===== config.mk =====
export PLATFORM = ihp-sg13g2
export DESIGN_NAME = jk_reg_bank
export DESIGN_NICKNAME = d
export VERILOG_FILES = /design/src/rtl/jk_reg_bank.sv
export SDC_FILE = /design/constraint.sdc
export NUM_CORES = 1
export LEC_CHECK = 0
export ABC_AREA = 1
export BUFFER_PORTS_ARGS = -buffer_cell sg13g2_buf_4
export CORE_MARGIN = 22
export CORE_UTILIZATION = 51
export DETAILED_ROUTE_END_ITERATION = 12
export PLACE_DENSITY = 0.87
export SYNTH_ARGS = -nofsm -noshare
export SYNTH_HDL_FRONTEND = slang
export SYNTH_SLANG_ARGS = --single-unit

===== constraint.sdc =====
create_clock -name clock -period 1.4 [get_ports clock]
set_input_delay 0.21 -clock clock [delete_from_list [all_inputs] [get_ports clock]]
set_output_delay 0.21 -clock clock [all_outputs]
set_load 0.1 [all_outputs]

===== src/rtl/jk_reg_bank.sv =====
// jk_reg_bank: WIDTH-bit bank of JK flip-flops with enable, synchronous clear,
// parallel load and a JK-chained up/down counter mode with terminal-count pulse.
// All outputs (q, changed, tc) are registered; there is no input-to-output
// combinational path.
module jk_reg_bank #(
    parameter int               WIDTH     = 8,
    parameter logic [WIDTH-1:0] RESET_VAL = {WIDTH{1'b0}}
) (
    input  logic             clock,
    input  logic             rst,
    input  logic             en,
    input  logic             clr,
    input  logic [1:0]       mode,
    input  logic [WIDTH-1:0] j,
    input  logic [WIDTH-1:0] k,
    input  logic [WIDTH-1:0] d,
    output logic [WIDTH-1:0] q,
    output logic [WIDTH-1:0] changed,
    output logic             tc
);

    localparam logic [1:0] MODE_JK   = 2'b00;
    localparam logic [1:0] MODE_LOAD = 2'b01;
    localparam logic [1:0] MODE_UP   = 2'b10;
    localparam logic [1:0] MODE_DOWN = 2'b11;

    logic [WIDTH-1:0] q_r;
    logic [WIDTH-1:0] changed_r;
    logic             tc_r;

    logic [WIDTH-1:0] q_next_s;
    logic             tc_next_s;

    // Single-bit JK characteristic: hold / reset / set / toggle.
    function automatic logic jk_bit(input logic cur, input logic jb, input logic kb);
        logic nxt;
        case ({jb, kb})
            2'b00:   nxt = cur;
            2'b01:   nxt = 1'b0;
            2'b10:   nxt = 1'b1;
            2'b11:   nxt = ~cur;
            default: nxt = cur;
        endcase
        return nxt;
    endfunction

    // Chained toggle enables: bit i toggles when every lower bit equals
    // match_val (1 for counting up, 0 for counting down); bit 0 always toggles.
    function automatic logic [WIDTH-1:0] toggle_mask(input logic [WIDTH-1:0] cur,
                                                     input logic             match_val);
        logic [WIDTH-1:0] mask;
        logic             run;
        mask = '0;
        run  = 1'b1;
        for (int i = 0; i < WIDTH; i++) begin
            mask[i] = run;
            run     = run & (cur[i] == match_val);
        end
        return mask;
    endfunction

    // Next-state and terminal-count decode for an enabled, non-cleared edge.
    always_comb begin
        q_next_s  = q_r;
        tc_next_s = 1'b0;
        case (mode)
            MODE_JK: begin
                for (int i = 0; i < WIDTH; i++) begin
                    q_next_s[i] = jk_bit(q_r[i], j[i], k[i]);
                end
                tc_next_s = 1'b0;
            end
            MODE_LOAD: begin
                q_next_s  = d;
                tc_next_s = 1'b0;
            end
            MODE_UP: begin
                q_next_s  = q_r ^ toggle_mask(q_r, 1'b1);
                tc_next_s = &q_r;
            end
            MODE_DOWN: begin
                q_next_s  = q_r ^ toggle_mask(q_r, 1'b0);
                tc_next_s = ~|q_r;
            end
            default: begin
                q_next_s  = q_r;
                tc_next_s = 1'b0;
            end
        endcase
    end

    // State register with priority reset > clear > hold (en low) > mode update.
    always_ff @(posedge clock or negedge rst) begin
        if (!rst) begin
            q_r       <= RESET_VAL;
            changed_r <= '0;
            tc_r      <= 1'b0;
        end else if (clr) begin
            q_r       <= RESET_VAL;
            changed_r <= q_r ^ RESET_VAL;
            tc_r      <= 1'b0;
        end else if (!en) begin
            q_r       <= q_r;
            changed_r <= '0;
            tc_r      <= 1'b0;
        end else begin
            q_r       <= q_next_s;
            changed_r <= q_next_s ^ q_r;
            tc_r      <= tc_next_s;
        end
    end

    assign q       = q_r;
    assign changed = changed_r;
    assign tc      = tc_r;

endmodule

# --- Yosys cells after proc, flatten, opt, wreduce, memory -nomap -nowiden ---
# Cells that the tools add are included.
op_classes:
  n_reduce_logical: 14
  n_bitwise: 23
  eq_ne: 27
  mux: 16
op_table:
  columns: ["op", "n"]
  rows:
  - ["$eq A2 B2 Y1 const B", 18]
  - ["$mux W8", 4]
  - ["$pmux W1 S4", 8]
  - ["$pmux W8 S4", 1]
  - ["$xor A8 B8 Y8", 3]
  - ["$eq A2 B1 Y1 const B", 9]
  - ["$logic_not A2 Y1", 9]
  - ["$and A1 B1 Y1", 12]
  - ["$not A1 Y1", 8]
  - ["$reduce_and A8 Y1", 1]
  - ["$reduce_or A8 Y1", 1]
  - ["$pmux W1 S3", 1]
  - ["$mux W1", 2]
  - ["$reduce_bool A2 Y1", 1]
  - ["$reduce_or A2 Y1", 1]
  - ["$logic_not A1 Y1", 1]
totals:
  reg_bits: 17
  word_cells: 83
  out_inout_bits: 17

# --- Longest topological paths before layout ---
# Gate-level depths: netlist (run 1).
logic_depth:
  word_depth: 12
  depth_mapped: 14
  depth_no_buf: 13

# --- Worst setup path before layout (run 1) ---
# OpenSTA, ideal clock, no wires.
synth_path:
  kind: "reg2reg"
  from: "register q_r[1] (netlist: q[1])"
  to: "register changed_r[5] (netlist: changed[5])"
  required_ns: 1.274
  period_less_slack_ns: 1.572
  n_path_buf: 0
  stages_incl_launch_ff: 11
  arrival_ns: 1.445
  slack_ns: -0.172
  setup_time_ns: 0.126
  path_cell_list: "dfrbpq_1 nand2_1 nor2_1 nand3_1 nor2_1 o21ai_1 nand3b_1 nand3_1 nand2_1 nand2_1 a21oi_1"
synth_between:
  elab_chain_len: 10
  elab_cells_between_ends: 15
  cone_classes: "3 x mux; 12 x bitwise"
synth_lines:
  columns: ["item", "line", "text"]
  rows:
  - ["start: declaration", "27", "logic [WIDTH-1:0] q_r;"]
  - ["start signal: assignment", "103", "q_r <= q_r;"]
  - ["start signal: assignment", "107", "q_r <= q_next_s;"]
  - ["$not A1 Y1", "57", "run = run & (cur[i] == match_val);"]
  - ["$and A1 B1 Y1 (4 in a row)", "57", null]
  - ["$xor A8 B8 Y8", "82", "q_next_s = q_r ^ toggle_mask(q_r, 1'b0);"]
  - ["$pmux W8 S4 (*)", "66", "case (mode)"]
  - ["$xor A8 B8 Y8 (*)", "108", "changed_r <= q_next_s ^ q_r;"]
  - ["$mux W8 (*)", "102", "end else if (!en) begin"]
  - ["$mux W8 (*)", "98", "end else if (clr) begin"]
  - ["end signal: assignment", "100", "changed_r <= q_r ^ RESET_VAL;"]
  - ["end signal: assignment", "108", null]
  - ["end: declaration", "28", "logic [WIDTH-1:0] changed_r;"]
# Every way passes the cells marked *; elsewhere a longest branch is shown, timed or not.
# A chain may end at the register's enable or synchronous reset.

# --- Final worst setup path (run 1) ---
layout_path:
  from: "register q_r[1] (netlist: q[1])"
  to: "register changed_r[7] (netlist: changed[7])"
layout_between:
  elab_chain_len: 12
  elab_cells_between_ends: 19
  cone_classes: "3 x mux; 16 x bitwise"
layout_lines:
  columns: ["item", "line"]
  rows:
  - ["$not A1 Y1", "57"]
  - ["$and A1 B1 Y1 (6 in a row)", "57"]
  - ["$xor A8 B8 Y8", "82"]
  - ["$pmux W8 S4 (*)", "66"]
  - ["$xor A8 B8 Y8 (*)", "108"]
  - ["$mux W8 (*)", "102"]
  - ["$mux W8 (*)", "98"]
# Marks and branches as above.

==> results_dict.tcl, run 1 <==
set metrics [dict create \
    start_util_pct 54.0 \
    crit_buf_inv 0 \
    ys_types 25 \
    rsz0062_at_grt "yes" \
    p_per_area_mw_per_mm2 454 \
    antenna_found_initial 0 \
    synth_warnings 1 \
    period_share_pct 96.0 \
    dr.pass1.iters 4 \
    grt_max_degree 9 \
    skew_ns 0.0120 \
    cts_buffer_depth 2 \
    startpoint_type "register" \
    tritoncts "done" \
    worst_pin_slew_ns 0.221 \
    io_buffers 46 \
    crit_path_end_kind "register" \
    critPathMaxFanout 5 \
    combPwrFrac_pct 30.7 \
    nets 252 \
    vias 1301 \
    worst_ep_required_time_ns 1.48 \
    synth_top_cells_by_area "dfrbpq_1 (40%), nand2_1 (12%), o21ai_1 (8.7%)" \
    worstSetupPathType "register to register" \
    drv_cap 0 \
    cts.hold.buffers_added 0 \
    hold_viol 0 \
    antenna_left 0 \
    timing.fmax_ghz 0.744 \
    p_int_mw 0.929 \
    grt.total_usage_pct 6.36 \
    p_sw_mw 0.401 \
    muxShareOfSynthArea_pct 0 \
    syn_area_per_cell_um2 13.5 \
    yosys.area.top_type "dfrbpq_1" \
    drt_iter0_markers 88 \
    drive_gt1_share_pct 34.1 \
    critPathMaxStageDelay_ns 0.22 \
    yosysMostFrequentCell "nand2_1" \
    synthXorXnorAreaFrac_pct 4.17 \
    fin_crit_ns 1.34 \
    ys_ff_latch 17 \
    clkTransAtPathRegs_ns 0.06 \
    synth_top_flop_cell "dfrbpq_1" \
    slew_viol_final 0 \
    yosysTopAreaCellShare_pct 39.9 \
    cts_root_buffer "buf_2" \
    n_antenna_cell 0 \
    row_count 16 \
    netlist_top_cells_count "nand2_1 (34), o21ai_1 (20), dfrbpq_1 (17)" \
    clk_latency_ns 0.19 \
    h-tree-depth 2 \
    dp_hpwl_um 4290 \
    cts_buffers 5 \
    vias_per_cell 5.83 \
    synthCells 154 \
    ff_latch_area_um2 844 \
    layout-area-overhead-vs-synth_pct 40.3 \
    fanout_violations 0 \
    grt_pass1_wl_um 7900 \
    netlist_area_mm2 0.00209 \
    timing.setup.tns_ns 0 \
    die_x_um 108 \
    drt_wl_total_um 5320 \
    taps 0 \
    power_leakage_nw 81.2 \
    swShare_pct 30.2 \
    synth_comb_area_leader "simple AND/OR/NAND/NOR gates" \
    gp_congestion 0.516 \
    grt_pass1_vias 1209 \
    holdWs_ns 0.191 \
    synth_compound_area_share_pct 16.0 \
    status "finished, final reports clean" \
    multiInputGateArea_mm2 0.00114 \
    ir_worst_vdd_v 0.00229 \
    setup_viol 0 \
    cts_sinks 17 \
    slew_headroom_pct 91.2 \
    dieArea_mm2 0.0117 \
    synth_nets 184 \
    gr-total-overflow 0 \
    drcViolationCount 0 \
    synth-simple-area-share_pct 33.2 \
    fillCellCount 180 \
    io_pins 47 \
    final_util_pct 75.8 \
    power_frac_clock_pct 14.3 \
    p_seq_share_pct 55.1 \
    core_mm2 0.00386 \
    die_y_um 108 \
    wl_per_cell_um 23.9 \
    crit_chain "nor2_2, nand3_1, nor3_2, nand3_1, nand2_1, nand2_1, nand3_1, nand2_2, nand2_2, nand2_1, nand2_2, nor2b_2" \
    slowest_stage "dfrbpq_2" \
    critical_path_arrival_ns 1.42 \
    path_delay_family "simple AND/OR/NAND/NOR gates" \
    min_path_type "primary input to register" \
    ys_seq_area_share_pct 39.9 \
]
## power by group through the flow
stage	Combinational [mW]	Sequential [mW]	Clock [mW]
2_1_floorplan	0.109	0.892	0
3_3_place_gp	0.390	0.742	0
3_5_place_dp	0.398	0.744	0
4_1_cts	0.398	0.733	0.191
5_1_grt	0.433	0.735	0.209
6_report	0.408	0.732	0.190
## sequential cells by signal (all words and copies together) (netlist names)
| signal | count |
|---|---|
| changed | 8 |
| tc | 1 |
| q | 8 |
## layout by cell type (no fill, tap or decap), types with 4 or more instances in the layout
cell type / netlist / routed
buf_4: 0 / 46
nand2_1: 34 / 32
o21ai_1: 20 / 20
buf_1: 1 / 17
nand3_1: 16 / 16
inv_1: 10 / 13
dfrbpq_1: 17 / 11
a21oi_1: 9 / 9
nor2_1: 10 / 8
nand2_2: 5 / 7
dfrbpq_2: 0 / 6
nor2_2: 3 / 5
nand3b_1: 5 / 5
buf_2: 0 / 5
xnor2_1: 4 / 4
## worst reg2reg max path: stages (launching register included)
cell,delay (ns)
dfrbpq_2,0.22
nor2_2,0.09
nand3_1,0.13
nor3_2,0.19
nand3_1,0.16
nand2_1,0.07
nand2_1,0.07
nand3_1,0.07
nand2_2,0.06
nand2_2,0.04
nand2_1,0.06
nand2_2,0.04
nor2b_2,0.03
## routing by layer
layer   wire length [um]  vias up  GRT usage, %
Metal3              2140       46          8.58
Metal4               225        0             0
Metal5                 0        -             0
Metal2              2960      585          18.1
Metal1                 -      670             -
## kinds of logic after synthesis
kind of cell | Yosys count
and+or+nand+nor | 80
buffers and inverters | 16
DFF | 17
AOI/OAI and AO/OA | 35
xor gates and xnor gates | 6
## path summary, 6_finish.rpt
path,end,depth (start not counted),start,slack [ns]
max,changed[7],12,q[1],0.06
min,tc,3,en,0.19
max reg2reg,changed[7],12,q[1],0.06
min reg2reg,q[4],2,q[4],0.35
max in group asynchronous,changed[5],2,rst,0.90
min in group asynchronous,q[2],1,rst,0.20
## metrics by stage
step / total power, mW / instances / area [um^2] / worst slack (ns)
4_1_cts: 1.32 / 217 / 2850 / 0.0300
5_1_grt: 1.38 / 223 / 2930 / -0.0307
3_3_place_gp: 1.13 / 209 / 2790 / 0.0846
2_1_floorplan: 1.00 / 154 / 2100 / 0.0491
6_report: 1.33 / 223 / 2930 / 0.0564
3_5_place_dp: 1.14 / 209 / 2790 / 0.0310
## cell type report
type	instances	area share (%)
multi-input combinational	121	38.9
sequential	17	28.8
inverter	14	3.10
clock inverter	3	0.558
timing repair buffer	63	27.0
clock buffer	5	1.55
## timing repair
item,in CTS,in global routing
resized for setup,0,6
endpoints found under the hold margin,0,0
endpoints found under the setup margin,0,5
setup buffers,0,6
No activity file was read; power rests on OpenSTA's default activity.
==> run 2, diff against run 1 <==
--- a/config.mk
+++ b/config.mk
@@ -5,12 +5,11 @@
 export SDC_FILE = /design/constraint.sdc
 export NUM_CORES = 1
 export LEC_CHECK = 0
-export ABC_AREA = 1
 export BUFFER_PORTS_ARGS = -buffer_cell sg13g2_buf_4
 export CORE_MARGIN = 22
-export CORE_UTILIZATION = 51
+export CORE_UTILIZATION = 53
 export DETAILED_ROUTE_END_ITERATION = 12
-export PLACE_DENSITY = 0.87
+export PLACE_DENSITY = 0.88
 export SYNTH_ARGS = -nofsm -noshare
 export SYNTH_HDL_FRONTEND = slang
 export SYNTH_SLANG_ARGS = --single-unit
==> results_dict.tcl, run 2 <==
set metrics [dict create \
    core_mm2 0.00432 \
    route.top_layer_used "Metal4" \
    synth-simple-area-share_pct 27.9 \
    synth_warnings 1 \
    cts_buffers 5 \
    power_frac_clock_pct 14.4 \
    holdWs_ns 0.169 \
    vias_per_cell 6.32 \
    hold_path_depth 2 \
    drt_wl_total_um 6080 \
    synth_nets 211 \
    h-tree-depth 2 \
    clkTransAtPathRegs_ns 0.07 \
    gr-total-overflow 0 \
    io_buffers 46 \
    ys_types 27 \
    critPathMaxFanout 7 \
    syn_area_per_cell_um2 13.4 \
    drcViolationCount 0 \
    fanout_violations 0 \
    drv_cap 0 \
    grt.total_usage_pct 6.94 \
    p_sw_mw 0.427 \
    worst_ep_required_time_ns 1.47 \
    synth_top_flop_cell "dfrbpq_1" \
    synth_comb_area_leader "simple AND/OR/NAND/NOR gates" \
    yosysTopAreaCellShare_pct 34.3 \
    gp_congestion 0.501 \
    synthCells 181 \
    dieArea_mm2 0.0125 \
    wl_per_cell_um 25.0 \
    combPwrFrac_pct 32.9 \
    skew_ns 0.0153 \
    cts_buffer_depth 2 \
    row_count 17 \
    grt_max_degree 9 \
    period_share_pct 81.8 \
    setup_viol 0 \
    critical_path_arrival_ns 1.22 \
    grt_pass1_vias 1453 \
    grt_pass1_wl_um 9590 \
    cts_resized 0 \
    crit_path_end_kind "register" \
    netlist_top_cells_count "o21ai_1 (22), dfrbpq_1 (17), nand2_1 (16)" \
    metal2_length_um 3210 \
    tritoncts "done" \
    muxShareOfSynthArea_pct 7.48 \
    wl_metal4_um 437 \
    io_pins 47 \
    status "finished, final reports clean" \
    vias 1535 \
    startpoint_type "register" \
    crit_chain "buf_1, inv_1, and4_2, nor2_1, mux2_1, o21ai_1" \
    ir_worst_vdd_v 0.00341 \
    power_mw 1.38 \
    synth_compound_area_share_pct 22.8 \
    slew_headroom_pct 90.3 \
    power_leakage_nw 93.8 \
    netlist_area_mm2 0.00243 \
    cts.hold.buffers_added 0 \
    reg2reg_depth 6 \
    slew_viol_final 0 \
    p_int_mw 0.952 \
    layout_common_cells "buf_4 (46), o21ai_1 (22), buf_1 (20)" \
    postCtsSetupBuffers 0 \
    dp_hpwl_um 5050 \
    timing.fmax_ghz 0.873 \
    clk_latency_ns 0.20 \
    synth_top_cells_by_area "dfrbpq_1 (34%), o21ai_1 (8.2%), mux2_1 (7.5%)" \
    ys_seq_area_share_pct 34.3 \
    worst_pin_slew_ns 0.243 \
    drt_iter0_markers 145 \
    antenna_found_initial 0 \
    yosysMostFrequentCell "o21ai_1" \
    start_util_pct 56.2 \
    fin_crit_ns 1.15 \
    ys_ff_latch 17 \
    drive_gt1_share_pct 22.2 \
    dr.pass1.iters 4 \
    hold_viol 0 \
    taps 0 \
    p_seq_share_pct 52.7 \
    critPathMaxStageDelay_ns 0.22 \
    synthXorXnorAreaFrac_pct 0 \
    n_antenna_cell 0 \
    yosys.area.top_type "dfrbpq_1" \
    min_path_type "primary input to register" \
    layout-area-overhead-vs-synth_pct 30.9 \
    swShare_pct 31.0 \
    die_x_um 112 \
    p_per_area_mw_per_mm2 434 \
    cts_sinks 17 \
    antenna_left 0 \
    wl_metal3_um 2430 \
    rsz0062_at_grt "no" \
    nets 272 \
    cts_root_buffer "buf_2" \
    final_common_cell "buf_4" \
    worstSetupPathType "register to register" \
    die_y_um 112 \
    slowest_stage "dfrbpq_1" \
    timing.setup.tns_ns 0 \
]
-- run 2: cell types whose count changed in the layout (fill, tap and decap cells not counted), moves of 7 or more --
cell,before,now
nand3_1,16,4
nand2_1,32,16
a22oi_1,3,11
nand2_2,7,0
nand2b_1,1,9
mux2_1,0,10
-- run 2: logic make-up (layout without fill, tap and decap cells) --
kind of cell / after synthesis / after routing
flops: 17 / 17
buf+inv: 23 / 85
mux: 10 / 10
compound gates: 55 / 55
simple gates: 76 / 76
-- run 2: per-stage QoR --
step           utilization, %  area, um^2  std cells  worst slack [ns]
5_1_grt                  73.6        3180        243             0.153
3_5_place_dp             72.2        3120        235             0.270
3_3_place_gp             72.2        3120        235             0.311
6_report                 73.6        3180        243             0.254
2_1_floorplan               -        2430        181            0.0132
4_1_cts                  73.6        3180        243             0.276
-- run 2: path summary, 6_finish.rpt --
| path | to | slack, ns | startpoint |
|---|---|---|---|
| worst max-delay path | q[4] | 0.25 | q[3] |
| worst min-delay path | q[3] | 0.17 | clr |
| worst max register to register | q[4] | 0.25 | q[3] |
| worst min register to register | changed[3] | 0.37 | q[3] |
| max in group asynchronous | q[7] | 0.89 | rst |
| min in group asynchronous | q[4] | 0.19 | rst |
-- run 2: power by group through the flow --
stage / Sequential [mW] / Combinational (mW) / Clock, mW
2_1_floorplan: 0.883 / 0.164 / 0
3_3_place_gp: 0.736 / 0.443 / 0
3_5_place_dp: 0.738 / 0.453 / 0
4_1_cts: 0.727 / 0.454 / 0.205
5_1_grt: 0.730 / 0.482 / 0.221
6_report: 0.727 / 0.453 / 0.199
-- run 2: worst max-delay path, delay by kind of cell, from the launching register on --
family                 cells  cell delay [ns]
DFF                        1             0.22
buffers and inverters      2             0.25
AOI/OAI and AO/OA          1             0.09
and+or+nand+nor            2             0.27
muxes                      1             0.20
-- run 2: layer usage --
metal   vias to the layer above  GRT usage (%)
Metal5                        -              0
Metal4                        0          0.233
Metal3                       81           9.94
Metal2                      687           18.8
Metal1                      767              -
-- run 2: final cells by class --
cell class	count	area (um^2)
Multi-Input combinational cell	141	1410
Fill cell	212	1140
Sequential cell	17	833
Timing Repair Buffer	66	813
Inverter	11	59.9
Clock buffer	5	45.4
Clock inverter	3	16.3
==> run 3, diff against run 2 <==
==> constraint.sdc (replaced) <==
create_clock -name clock -period 1.1 [get_ports clock]
set_input_delay 0.165 -clock clock [delete_from_list [all_inputs] [get_ports clock]]
set_output_delay 0.165 -clock clock [all_outputs]
set_load 0.1 [all_outputs]
==> results_dict.tcl, run 3 (synthesis gave the netlist of run 2 again) <==
set metrics [dict create \
    status "finished, final reports clean" \
    setup_viol 0 \
    vias 1559 \
    slew_viol_final 0 \
    skew_ns 0.0142 \
    startpoint "q[1]" \
    final_common_cell "buf_4" \
    h-tree-depth 2 \
    cts_sinks 17 \
    worstSetupPathType "register to register" \
    grt_max_degree 9 \
    dr.pass1.iters 4 \
    die_y_um 112 \
    layoutNonFillerInstCount 251 \
    ir_worst_vdd_v 0.0119 \
    dp.cells 240 \
    hold_viol 0 \
    fin_crit_ns 1.08 \
    drv_cap 0 \
    crit_path_end_kind "register" \
    worst_ep_required_time_ns 1.18 \
    critical_path_arrival_ns 1.17 \
    gp_congestion 0.522 \
    p_sw_mw 0.552 \
    power_leakage_nw 93.4 \
    taps 0 \
    cts_buffers 5 \
    metal4_usage_pct 0.660 \
    core_mm2 0.00432 \
    min_path_type "primary input to asynchronous set/reset pin" \
    grt.total_usage_pct 7.39 \
    power_frac_clock_pct 14.3 \
    io_buffers 46 \
    worst_pin_slew_ns 0.269 \
    holdWs_ns 0.133 \
    cts_root_buffer "buf_2" \
    vias_per_cell 6.21 \
    n_antenna_cell 0 \
    drcViolationCount 0 \
    layout_common_cells "buf_4 (46), buf_1 (26), o21ai_1 (22)" \
    clk_latency_ns 0.20 \
    clkTransAtPathRegs_ns 0.07 \
    start_util_pct 56.2 \
    timing.fmax_ghz 0.922 \
    postCtsSetupBuffers 0 \
    cts.hold.buffers_added 0 \
    grt_pass1_wl_um 9920 \
    combPwrFrac_pct 33.2 \
    swShare_pct 31.0 \
    dp_hpwl_um 5190 \
    p_seq_share_pct 52.5 \
    r2r_start "q[1]" \
    period_share_pct 98.6 \
    fanout_violations 0 \
    p_int_mw 1.23 \
    nets 280 \
    cts_resized 0 \
    drive_gt1_share_pct 25.5 \
    use_metal2_pct 20.2 \
    layout-area-overhead-vs-synth_pct 34.1 \
    cts_buffer_depth 2 \
    drt_wl_total_um 6440 \
    grt_pass1_vias 1488 \
    dieArea_mm2 0.0125 \
    startpoint_type "register" \
    antenna_found_initial 0 \
    p_per_area_mw_per_mm2 546 \
    die_x_um 112 \
    slew_headroom_pct 89.3 \
    drt_iter0_markers 126 \
    busiest_layer "Metal2" \
    gr-total-overflow 0 \
    antenna_left 0 \
    critPathMaxFanout 4 \
    use_metal3_pct 10.1 \
    rsz0062_at_grt "yes" \
    wl_per_cell_um 25.6 \
    row_count 17 \
    tritoncts "done" \
    io_pins 47 \
]
[run 3: changes by cell type in the layout (fill, tap and decap cells not counted)]
| cell | delta |
|---|---|
| dfrbpq_2 | +8 |
| buf_1 | +6 |
| buf_2 | +2 |
| dfrbpq_1 | -8 |
[run 3: path summary, 6_finish.rpt]
check	to	slack, ns	cells after the start
max in group asynchronous	changed[3]	0.63	2
max reg2reg	q[6]	0.02	5
max	q[6]	0.02	5
min reg2reg	changed[3]	0.39	2
min in group clock	q[0]	0.18	3
min	q[1]	0.13	1
[run 3: layer usage]
metal | wire length [um] | share of wire (%) | vias to the layer above
Metal3 | 2550 | 40 | 80
Metal1 | - | - | 782
Metal5 | 0 | 0 | -
Metal4 | 461 | 7.2 | 0
Metal2 | 3420 | 53 | 697
[run 3: final cells by class]
type | count | area (um^2)
fill | 189 | 1060
clock buffer | 5 | 45.4
sequential | 17 | 847
inverter | 11 | 59.9
clock inverter | 3 | 16.3
multi-input combinational | 141 | 1410
timing repair buffer | 74 | 875
[run 3: power groups by stage]
stage | clock network, mW | registers (mW) | logic (mW)
after floorplan | 0 | 1.13 | 0.213
after global placement | 0 | 0.946 | 0.566
after detailed placement | 0 | 0.948 | 0.582
after CTS | 0.260 | 0.934 | 0.584
after global routing | 0.287 | 0.936 | 0.626
final | 0.255 | 0.933 | 0.590
[run 3: stage by stage]
stage               cell area [um^2]  utilization, %  TNS, ns  total power [mW]  setup slack, ns
floorplan                       2460               -   -0.251              1.35          -0.0976
global placement                3170            73.4        0              1.51           0.0527
detailed placement              3170            73.4        0              1.53          0.00775
CTS                             3230            74.9        0              1.78           0.0178
global route                    3260            75.4  -0.0639              1.85          -0.0353
finish                          3260            75.4        0              1.78           0.0152
[run 3: critical path: stages (launching register included)]
cell	delay, ns
dfrbpq_2	0.22
nand4_1	0.20
a21oi_2	0.15
a22oi_1	0.13
mux2_1	0.16
a21o_1	0.11
